The PDK used here is IHP SG13G2 with a modified .lib file: the timing, capacitance and power values were changed, while the .lef, .gds and wire RC files are unchanged. All results below are for the modified .lib, and differ from what the original PDK gives.

### src/rtl/lfsr.sv
// ----------------------------------------------------------------------------
// lfsr -- Fibonacci-form linear feedback shift register, shifting left.
//
// Each rising clk edge with reset low moves the state one step:
//   next = {data[WIDTH-2:0], fb}
// fb is the XOR of every state bit selected by TAPS. With the default
// parameters this gives the maximal-length 255-state sequence starting at 8'h8A.
//
// Ports
//   clk   : input,  single clock; all state changes happen on its rising edge
//   reset : input,  synchronous active-high; loads SEED and overrides shifting
//   data  : output, WIDTH bits, current state taken straight from the register
//
// Parameters
//   WIDTH : register width (8 is the supported value)
//   SEED  : value loaded by reset and by the lock-up guard (must be nonzero)
//   TAPS  : feedback tap mask (bit i set => state bit i feeds the XOR)
// ----------------------------------------------------------------------------
module lfsr #(
  parameter int               WIDTH = 8,
  parameter logic [WIDTH-1:0] SEED  = 8'h8A,
  parameter logic [WIDTH-1:0] TAPS  = 8'hB8
) (
  input  logic             clk,
  input  logic             reset,
  output logic [WIDTH-1:0] data
);

  logic [WIDTH-1:0] state_reg;
  logic [WIDTH-1:0] state_next;
  logic             fb;

  // Running XOR across the tapped bits. Element i holds the parity of all
  // selected bits at positions 0..i, so the last element is the feedback bit.
  logic [WIDTH-1:0] tap_chain;

  generate
    for (genvar gi = 0; gi < WIDTH; gi++) begin : g_tap
      if (gi == 0) begin : g_first
        assign tap_chain[gi] = state_reg[gi] & TAPS[gi];
      end else begin : g_rest
        assign tap_chain[gi] = tap_chain[gi-1] ^ (state_reg[gi] & TAPS[gi]);
      end
    end
  endgenerate

  assign fb = tap_chain[WIDTH-1];

  // All-zero is the single state the XOR feedback can never leave. If the
  // register ever reaches it (X resolution, a force), reload SEED rather than
  // shifting. From any nonzero state the shift produces a nonzero successor,
  // so this path never fires in normal operation.
  always_comb begin
    state_next = {state_reg[WIDTH-2:0], fb};
    if (state_reg == '0) begin
      state_next = SEED;
    end
  end

  always_ff @(posedge clk) begin
    if (reset) begin
      state_reg <= SEED;
    end else begin
      state_reg <= state_next;
    end
  end

  // The output is the register itself, so a new state is visible right after
  // the edge that produces it.
  assign data = state_reg;

endmodule

### config.mk
export PLATFORM = ihp-sg13g2
export DESIGN_NAME = lfsr
export DESIGN_NICKNAME = d
export VERILOG_FILES = /design/src/rtl/lfsr.sv
export SDC_FILE = /design/constraint.sdc
export NUM_CORES = 1
export LEC_CHECK = 0
export BUFFER_PORTS_ARGS = -buffer_cell sg13g2_buf_4
export CORE_AREA = 24 24 87 90
export CTS_BUF_LIST = sg13g2_buf_8 sg13g2_buf_16
export DETAILED_ROUTE_END_ITERATION = 10
export DIE_AREA = 0 0 111 114
export HOLD_SLACK_MARGIN = 0.08
export LIB_FILES = /design/modified/sg13g2_stdcell_typ_1p20V_25C.lib
export PLACE_DENSITY = 0.39
export SYNTH_ARGS = -nofsm -noshare
export SYNTH_HDL_FRONTEND = slang
export SYNTH_SLANG_ARGS = --single-unit
### constraint.sdc
create_clock -name clk -period 0.8 [get_ports clk]
set_input_delay 0.12 -clock clk [delete_from_list [all_inputs] [get_ports clk]]
set_output_delay 0.12 -clock clk [all_outputs]
set_load 0.03 [all_outputs]
### ihp-sg13g2_excerpts/config.mk
# From ihp-sg13g2/config.mk (excerpt)
# The design's config.mk overrides what is set with ?=.
export DONT_USE_CELLS += \
sg13g2_lgcp_1 \
sg13g2_sighold \
sg13g2_slgcp_1 \
sg13g2_dfrbp_2
export IO_PLACER_V ?= Metal2
export IO_PLACER_H ?= Metal3
export CORE_MARGIN ?= 17.5
export PLACE_DENSITY ?= 0.65
export MIN_ROUTING_LAYER    ?= Metal2
export MAX_ROUTING_LAYER    ?= Metal5
### ihp-sg13g2_excerpts/tech.lef
# From ihp-sg13g2/lef/sg13g2_tech.lef (excerpt)
LAYER Metal2
  TYPE ROUTING ;
  DIRECTION VERTICAL ;
  PITCH 0.48 ;
  WIDTH 0.20 ;
END Metal2
LAYER Metal3
  TYPE ROUTING ;
  DIRECTION HORIZONTAL ;
  PITCH 0.42 ;
  WIDTH 0.20 ;
END Metal3
LAYER Metal4
  TYPE ROUTING ;
  DIRECTION VERTICAL ;
  PITCH 0.48 ;
  WIDTH 0.20 ;
END Metal4
LAYER Metal5
  TYPE ROUTING ;
  DIRECTION HORIZONTAL ;
  PITCH 0.42 ;
  WIDTH 0.20 ;
END Metal5
# From ihp-sg13g2/lef/sg13g2_stdcell.lef (excerpt)
SITE CoreSite
  CLASS CORE ;
  SIZE 0.48 BY 3.78 ;
END CoreSite
### ihp-sg13g2_excerpts/setRC.tcl
# From ihp-sg13g2/setRC.tcl (excerpt)
# Resistance in kohm and capacitance in pF, per um of wire. Final timing uses extracted values instead.
set_layer_rc -layer Metal2 -resistance 2.53519E-03 -capacitance 1.69121E-04
set_layer_rc -layer Metal3 -resistance 1.54329E-03 -capacitance 1.82832E-04
set_layer_rc -layer Metal4 -resistance 6.31424E-04 -capacitance 1.66454E-04
set_layer_rc -layer Metal5 -resistance 6.84051E-04 -capacitance 8.57431E-05
set_wire_rc -signal -resistance 2.07259E-03 -capacitance 1.73072E-04
set_wire_rc -clock -resistance 2.48603E-03 -capacitance 1.44812E-04
### ihp-sg13g2_excerpts/modified/cells.lib
/* modified .lib: these are not the original PDK's values */
/* An excerpt, not the whole library; the values are the modified ones that the flow read. It holds,
   for a selection of cell families, the type with the most total area after synthesis of run 1.
   Some cells of the worst setup path after synthesis of run 1 are included. Delay tables are given
   for some arcs of that path, cut to the rows and columns near its slews and loads. The other
   tables are samples, cut to their first index points. Other cells, attributes and tables are
   omitted. */
/* /design/modified/sg13g2_stdcell_typ_1p20V_25C.lib (modified) */
library (sg13g2_stdcell_typ_1p20V_25C) {
  delay_model : table_lookup;
  capacitive_load_unit (1,pf);
  leakage_power_unit : "1pW";
  time_unit : "1ns";
  voltage_unit : "1V";
  nom_voltage : 1.2;
  power_lut_template (POWER_7x7ds1) {
    variable_1 : input_transition_time;
    variable_2 : total_output_net_capacitance;
  }
  lu_table_template (TIMING_DELAY_7x7ds1) {
    variable_1 : input_net_transition;
    variable_2 : total_output_net_capacitance;
  }
  power_lut_template (passive_POWER_7x1ds1) {
    variable_1 : input_transition_time;
  }
  cell (sg13g2_dfrbpq_1) {
    area : 48.9888;
    cell_leakage_power : 673.881;
    pin (Q) {
      direction : "output";
      function : "IQ";
      max_capacitance : 0.3;
      timing () {
        related_pin : "CLK";
        timing_sense : non_unate;
        timing_type : rising_edge;
        cell_fall (TIMING_DELAY_7x7ds1) {
          index_1 ("0.0186, 0.0966");
          index_2 ("0.001, 0.0234, 0.039");
          values ( \
            "0.109542, 0.148474, 0.173049", \
            "0.136245, 0.175266, 0.199938" \
          );
        }
      }
    }
    pin (CLK) {
      direction : "input";
      capacitance : 0.0026312;
      internal_power () {
        rise_power (passive_POWER_7x1ds1) {
          index_1 ("0.0186, 0.0966, 0.174");
          values ( \
            "0.0130352, 0.0125794, 0.0126105" \
          );
        }
      }
    }
    pin (D) {
      direction : "input";
      capacitance : 0.00134864;
    }
    pin (RESET_B) {
      direction : "input";
      capacitance : 0.00483233;
    }
    ff (IQ,IQN) {
      clear : "RESET_B'";
      clocked_on : "CLK";
      next_state : "D";
    }
  }
  cell (sg13g2_nor2b_1) {
    area : 9.072;
    cell_leakage_power : 294.383;
    pin (Y) {
      direction : "output";
      function : "!(A+!B_N)";
      max_capacitance : 0.3;
      timing () {
        related_pin : "A";
        timing_sense : negative_unate;
        timing_type : combinational;
        cell_rise (TIMING_DELAY_7x7ds1) {
          index_1 ("0.0186, 0.0966");
          index_2 ("0.001, 0.0234, 0.039");
          values ( \
            "0.0211932, 0.100853, 0.154954", \
            "0.0349525, 0.122016, 0.176186" \
          );
        }
      }
      internal_power () {
        related_pin : "B_N";
        rise_power (POWER_7x7ds1) {
          index_1 ("0.0186, 0.0966");
          index_2 ("0.001, 0.0234");
          values ( \
            "0.00423486, 0.0043972", \
            "0.00413817, 0.00434596" \
          );
        }
      }
    }
    pin (A) {
      direction : "input";
      capacitance : 0.00233878;
    }
    pin (B_N) {
      direction : "input";
      capacitance : 0.00181274;
    }
  }
  cell (sg13g2_o21ai_1) {
    area : 9.072;
    cell_leakage_power : 269.743;
    pin (Y) {
      direction : "output";
      function : "!((A1+A2)*B1)";
      max_capacitance : 0.3;
      timing () {
        related_pin : "A2";
        timing_sense : negative_unate;
        timing_type : combinational;
        cell_rise (TIMING_DELAY_7x7ds1) {
          index_1 ("0.0186, 0.0966");
          index_2 ("0.001, 0.0234");
          values ( \
            "0.0514657, 0.1904", \
            "0.0773497, 0.221753" \
          );
        }
      }
    }
    pin (A1) {
      direction : "input";
      capacitance : 0.00340527;
    }
    pin (A2) {
      direction : "input";
      capacitance : 0.00337401;
    }
    pin (B1) {
      direction : "input";
      capacitance : 0.00324173;
    }
  }
  cell (sg13g2_or3_1) {
    area : 12.7008;
    pin (X) {
      direction : "output";
      function : "(A+B+C)";
      max_capacitance : 0.3;
      timing () {
        related_pin : "A";
        timing_sense : positive_unate;
        timing_type : combinational;
        cell_fall (TIMING_DELAY_7x7ds1) {
          index_1 ("0.0186, 0.0966");
          index_2 ("0.001, 0.0234");
          values ( \
            "0.117009, 0.18296", \
            "0.140776, 0.206863" \
          );
        }
      }
    }
    pin (A) {
      direction : "input";
      capacitance : 0.00256829;
    }
    pin (B) {
      direction : "input";
      capacitance : 0.00250235;
    }
    pin (C) {
      direction : "input";
      capacitance : 0.00237905;
    }
  }
  cell (sg13g2_or4_1) {
    area : 14.5152;
    cell_leakage_power : 158.86;
    pin (X) {
      direction : "output";
      function : "(A+B+C+D)";
      max_capacitance : 0.3;
      timing () {
        related_pin : "D";
        timing_sense : positive_unate;
        timing_type : combinational;
        cell_fall (TIMING_DELAY_7x7ds1) {
          index_1 ("0.0186, 0.0966");
          index_2 ("0.001, 0.0234");
          values ( \
            "0.123831, 0.200146", \
            "0.146587, 0.223214" \
          );
        }
      }
    }
    pin (A) {
      direction : "input";
      capacitance : 0.00256197;
    }
    pin (B) {
      direction : "input";
      capacitance : 0.00247218;
    }
    pin (C) {
      direction : "input";
      capacitance : 0.00243975;
    }
    pin (D) {
      direction : "input";
      capacitance : 0.00235847;
    }
  }
  cell (sg13g2_tiehi) {
    area : 7.2576;
    cell_leakage_power : 80.1312;
    pin (L_HI) {
      direction : "output";
      function : "1";
    }
  }
  cell (sg13g2_xnor2_1) {
    area : 14.5152;
    cell_leakage_power : 259.04;
    pin (Y) {
      direction : "output";
      function : "!(A^B)";
      max_capacitance : 0.3;
      timing () {
        related_pin : "A";
        timing_sense : non_unate;
        timing_type : combinational;
        cell_rise (TIMING_DELAY_7x7ds1) {
          index_1 ("0.0186, 0.0966");
          index_2 ("0.001, 0.0234, 0.039");
          values ( \
            "0.0342695, 0.117441, 0.174099", \
            "0.0516208, 0.137707, 0.194594" \
          );
        }
      }
      internal_power () {
        related_pin : "B";
        rise_power (POWER_7x7ds1) {
          index_1 ("0.0186, 0.0966");
          index_2 ("0.001, 0.0234, 0.039");
          values ( \
            "0.00811375, 0.00808003, 0.00789595", \
            "0.00776982, 0.00793062, 0.00789155" \
          );
        }
      }
    }
    pin (A) {
      direction : "input";
      capacitance : 0.00387904;
    }
    pin (B) {
      direction : "input";
      capacitance : 0.00351093;
    }
  }
}
(results with the modified .lib)
## Use of the excerpt's cells after synthesis of run 1

Instances and area:

| cell | count | area of all instances (µm²) |
|---|---|---|
| dfrbpq_1 | 8 | 391.9 |
| xnor2_1 | 3 | 43.5 |
| nor2b_1 | 4 | 36.3 |
| or4_1 | 2 | 29.0 |
| o21ai_1 | 3 | 27.2 |
| or3_1 | 1 | 12.7 |
| tiehi | 1 | 7.3 |
| types not in the excerpt (1) | 4 | 29.0 |
| all cells | 26 | 577.0 |

## Slew, load and delay along the worst setup path after synthesis of run 1

OpenSTA, ideal clock, no wires.

- Kind: register to register
- Clock arrival at the launching flip-flop: 0.0000 ns

Arcs:

| cell | arc | edge in and out | slew at the input (ns) | fanout | load (pF) | cell delay (ns) |
|---|---|---|---|---|---|---|
| dfrbpq_1 | CLK->Q | rise->fall | 0.0000 | 3 | 0.0364 | 0.1626 |
| or3_1 | A->X | fall->fall | 0.0833 | 2 | 0.0056 | 0.1502 |
| or4_1 | D->X | fall->fall | 0.0373 | 2 | 0.0064 | 0.1476 |
| o21ai_1 | A2->Y | fall->rise | 0.0465 | 1 | 0.0013 | 0.0629 |

- Arrival time: 0.5232 ns
- Data required time: 0.7111 ns
- Path slack: 0.1879 ns

(results with the modified .lib)
==> impl_metrics.ini, run 1 <==
[sta]
max_slew.worst_pin.slew_ns = 0.0705
max-slew-margin-rel = 0.972
setup_tns_ns = 0
period_needed_ns = 0.600
layout_setup_ws_ns = 0.200
max_freq_mhz = 1670
finalMaxSlewViolations = 0
finalClockSkew_ns = 0.000503
drv_fanout = 0
rsz0062_at_grt = false
hold_viol = 0
final-setup-viol-count = 0
period_share = 0.751

[yosys]
yosys-top-cells-area = dfrbpq_1 68%, xnor2_1 7.5%, nor2b_1 6.3%
syn_inst = 26
ys.flop_type = dfrbpq_1
yosys-top-cells-count = 8 x dfrbpq_1, 4 x nor2_1, 4 x nor2b_1
synth_compound_area_frac = 0.0472
yosysSeqAreaShare = 0.679
synth_cell_type_count = 8
syn_area_sq_um = 577
synth-seq-cells = 8
muxShareOfSynthArea = 0
synth_top_area_frac = 0.679
synth_top_area_cell = dfrbpq_1
syn_avg_cell_area_sq_um = 22.2
yosysMostFrequentCell = dfrbpq_1
ys_warn_count = 1
synth_comb_area_leader = simple AND/OR/NAND/NOR gates
synth_xor_area_frac = 0.0755
synthSimpleGateAreaFrac = 0.186

[detailed_routing]
drt-vias-per-instance = 5.07
postRouteAntennaNets = 0
routedLengthmetal2_microns = 421
drtIter0Drc = 11
drtPass1Iterations = 2
routed_wl_microns = 1060
wl_metal4_microns = 0
highest_layer = Metal3
vias = 228
wl_per_cell_microns = 23.6
route.detailed.drc = 0
wl_metal3_microns = 643

[critical_path]
cp-end-kind = register
cp.required_ns = 0.78
worst-setup-path-type = reg -> reg
r2r_slack_ns = 0.20
slowest_delay_ns = 0.16
r2r-start = data[4]
crit_path_top_delay_cell = or4_1
worstSetupStartpointType = register
crit_path_start = data[4]
cp-endpoint = data[7]
reg2reg_to = data[7]
crit_fanout = 4
crit_family = simple AND/OR/NAND/NOR gates
cp_num_buf_inv = 0
worstSetupPathDepth = 3
crit_chain = or3_1, or4_1, o21ai_1
rr_worst_depth = 3
arrival_ns = 0.58

[cells_and_area]
nNetsFinal = 49
area_delta_synth_final_pct = 43.7
largest_reg_flops = 8
layout-drive-gt1-share = 0.267
antennaDiodeCount = 0
fillers = 279

[clock_tree]
clkLatencyLatePin_ns = 0.08
cts.repair.resized = 0
cts_inserted_buffers = 3
path_clk_slew_ns = 0.01
postCtsSetupRepairBufs = 0
cts_hold_repair.buffers = 0
h-tree-depth = 1
cts-root-buf = buf_8
cts.sinks = 8
cts_tree = done
clk_path_buf_depth = 2

[place]
numPortBuffers = 9
dpl.hpwl_microns = 884
pre_cts_ws_ns = 0.203
gp_congestion = 0.506

[power]
power_uw = 1300
ir_worst_vdd_uv = 6540
powerDensity_nw_per_um2 = 1560
leakage_uw = 0.266

[floorplanning]
die_w_microns = 111
well_tap_count = 0
initial_core_util = 0.152
core_sq_um = 3800
die_y_microns = 114
dieArea_sq_um = 12700
placementRows = 16
io_pins = 10

[status]
status = finished clean

[global_routing]
grt_usage = 0.0136
grt_max_degree = 9
grt_pass1_vias = 249
overflow = 0
grt_antenna_before_repair = 0
grt_pass1_wl_microns = 1680

[min_path]
holdCritPathClass = in -> reg
holdPathStages = 2

[run]
drv_cap = 0
[how the worst min path moves through the flow]
stage / end / from
floorplan: data[2] / reset
global placement: data[2] / data[1]
detailed placement: data[2] / data[1]
CTS: data[2] / reset
global route: data[2] / reset
finish: data[2] / reset
[cell type report]
class	count	area, sq um	area share
clock buffer	3	70.8	0.0853
timing repair buffer	9	131	0.158
multi-input combinational	17	178	0.214
sequential	8	392	0.473
tie	8	58.1	0.0700
[metal layers]
metal	GRT usage	vias to the layer above
Metal1	-	125
Metal3	0.0296	0
Metal5	0	-
Metal2	0.0235	103
Metal4	0	0
[stage by stage]
step / area, sq um / utilization / cells / hold slack (ns)
2_1_floorplan: 628 / - / 33 / 0.155
5_1_grt: 829 / 0.218 / 45 / 0.148
3_3_place_gp: 758 / 0.199 / 42 / 0.201
6_report: 829 / 0.218 / 45 / 0.140
3_5_place_dp: 758 / 0.199 / 42 / 0.196
4_1_cts: 829 / 0.218 / 45 / 0.139
[logic make-up after synthesis]
group / after synthesis
xor gates and xnor gates: 3
AOI/OAI and AO/OA: 3
DFF: 8
and+or+nand+nor: 11
other: 1
[power breakdown]
part / switching [uW] / internal (uW) / total [uW]
Combinational: 61.9 / 71.3 / 133
Sequential: 20.3 / 683 / 703
Clock: 98.9 / 361 / 460
Total: 181 / 1110 / 1300
[placed cells by master, fill, tap and decap left out, drive strengths merged]
master,count
tiehi,8
nor2,4
xnor2,3
nor2b,4
dfrbpq,8
buf,12
or3,1
or4,2
o21ai,3
[worst reg2reg max path, stage delays in order (launching register included)]
cell and delay (ns):
dfrbpq_1 0.13, or3_1 0.14, or4_1 0.16, o21ai_1 0.08
(Power assumes the default switching activity.)
==> run 2, diff against run 1 <==
- ABC_AREA: default -> 1
- PLACE_DENSITY: 0.39 -> 0.41
(results with the modified .lib)
==> run 2 against run 1 <==
  * Sequential cell count is the same
  * Hold slack gained 0.025 ns
  * Non-clock buffer count is the same
  * Critical path type is now reg -> out
  * Maximum frequency grew 41%
  * Synthesized cell count grew 27%
  * Sequential share of layout area shrank 3.5 points
  * Clock skew is essentially flat
  * Via count grew 3.5%
  * Register-to-register slack gained 0.18 ns
  * Count of clock-buffer cells in the layout is the same
  * Combinational power grew 28%
==> impl_metrics.ini, run 2 <==
[floorplanning]
die_y_microns = 114
initial_core_util = 0.169
dieArea_sq_um = 12700
placementRows = 16
well_tap_count = 0
die_w_microns = 111
io_pins = 10
core_sq_um = 3800

[detailed_routing]
routed_wl_microns = 1120
postRouteAntennaNets = 0
route.detailed.drc = 0
drt-vias-per-instance = 4.54
drtIter0Drc = 18
drtPass1Iterations = 2
wl_per_cell_microns = 21.4
vias = 236

[clock_tree]
cts.repair.resized = 0
clkLatencyLatePin_ns = 0.08
clk_path_buf_depth = 2
cts-root-buf = buf_8
cts_inserted_buffers = 3
cts.sinks = 8
h-tree-depth = 1
path_clk_slew_ns = 0.01
cts_hold_repair.buffers = 0
postCtsSetupRepairBufs = 0
cts_tree = done

[critical_path]
arrival_ns = 0.30
crit_fanout = 4
cp.required_ns = 0.68
cp-end-kind = output port
cp_num_buf_inv = 1
crit_path_top_delay_cell = dfrbpq_1
crit_family = flip-flops
slowest_delay_ns = 0.15
worst-setup-path-type = reg -> out
worstSetupStartpointType = register
crit_chain = buf_4

[sta]
finalMaxSlewViolations = 0
hold_viol = 0
max-slew-margin-rel = 0.976
rsz0062_at_grt = false
finalClockSkew_ns = 0.000494
max_freq_mhz = 2360
max_slew.worst_pin.slew_ns = 0.0609
period_share = 0.531
setup_tns_ns = 0
final-setup-viol-count = 0
drv_fanout = 0
period_needed_ns = 0.424
layout_setup_ws_ns = 0.376

[yosys]
syn_inst = 33
yosysMostFrequentCell = dfrbpq_1
synth_top_area_cell = dfrbpq_1
syn_avg_cell_area_sq_um = 19.5
syn_area_sq_um = 644
yosysSeqAreaShare = 0.608
ys_warn_count = 1
synth_top_area_frac = 0.608
synth_cell_type_count = 11
yosys-top-cells-count = 8 x dfrbpq_1, 6 x nor2b_2, 4 x inv_1
yosys-top-cells-area = dfrbpq_1 61%, nor2b_2 12%, xnor2_1 4.5%
synth-seq-cells = 8
ys.flop_type = dfrbpq_1

[cells_and_area]
largest_reg_flops = 8
layout_common_cells = 9 x buf_4, 8 x dfrbpq_1, 8 x tiehi
layout-drive-gt1-share = 0.442
nNetsFinal = 56
antennaDiodeCount = 0
final_common_cell = buf_4
area_delta_synth_final_pct = 39.2

[place]
dpl.hpwl_microns = 903
pre_cts_ws_ns = 0.376
numPortBuffers = 9
gp_congestion = 0.492

[global_routing]
grt_pass1_wl_microns = 1650
grt_usage = 0.0144
grt_antenna_before_repair = 0
overflow = 0
grt_max_degree = 6
grt_pass1_vias = 260

[min_path]
holdCritPathClass = in -> reg

[power]
leakage_uw = 0.262
ir_worst_vdd_uv = 4200
powerDensity_nw_per_um2 = 1500

[run]
drv_cap = 0

[status]
status = finished clean
run 2: path summary, 6_finish.rpt:
| check | start | cells after the start | to | slack (ns) |
|---|---|---|---|---|
| setup / recovery | data[3] | 1 | data[3] | 0.38 |
| hold / removal | reset | 3 | data[3] | 0.17 |
| setup reg to reg | data[3] | 3 | data[0] | 0.38 |
| hold reg to reg | data[1] | 1 | data[2] | 0.19 |
run 2: per-stage QoR:
| stage | util | instances | total power (uW) | cell area [sq um] | hold WS [ns] |
|---|---|---|---|---|---|
| 4_1_cts | 0.236 | 52 | 1350 | 896 | 0.163 |
| 2_1_floorplan | - | 40 | 806 | 695 | 0.188 |
| 3_3_place_gp | 0.217 | 49 | 887 | 826 | 0.202 |
| 6_report | 0.236 | 52 | 1340 | 896 | 0.165 |
| 5_1_grt | 0.236 | 52 | 1390 | 896 | 0.169 |
| 3_5_place_dp | 0.217 | 49 | 884 | 826 | 0.192 |
run 2: kinds of logic after synthesis:
kind of cell           Yosys count  share of synthesized area
other                            1                     0.0113
XOR/XNOR                         3                     0.0676
AND/OR/NAND/NOR                 16                      0.262
buffers and inverters            5                     0.0507
flip-flops                       8                      0.608
run 2: final cells by class:
| type | instances | area (sq um) |
|---|---|---|
| clock buffers | 3 | 70.8 |
| flip-flops and latches | 8 | 392 |
| tie cells | 8 | 58.1 |
| repair buffers | 9 | 131 |
| multi-input cells | 19 | 212 |
| fillers | 282 | 2910 |
| inverters | 5 | 32.7 |
run 2: metal layers:
layer	GRT usage	wire [microns]	share of wire	vias up
Metal3	0.0293	627	0.56	0
Metal2	0.0278	488	0.44	101
Metal5	0	0	0	-
Metal1	-	-	-	135
Metal4	0	0	0	0
run 2: power by group:
part           total, uW  switching [uW]  internal [uW]
clock                468             107            361
sequential           706            19.5            687
combinational        170            75.6           94.3
total               1340             202           1140
run 2: worst min-delay path: stages:
cell    delay, ns
buf_4        0.05
nor3_1       0.02
inv_1        0.01
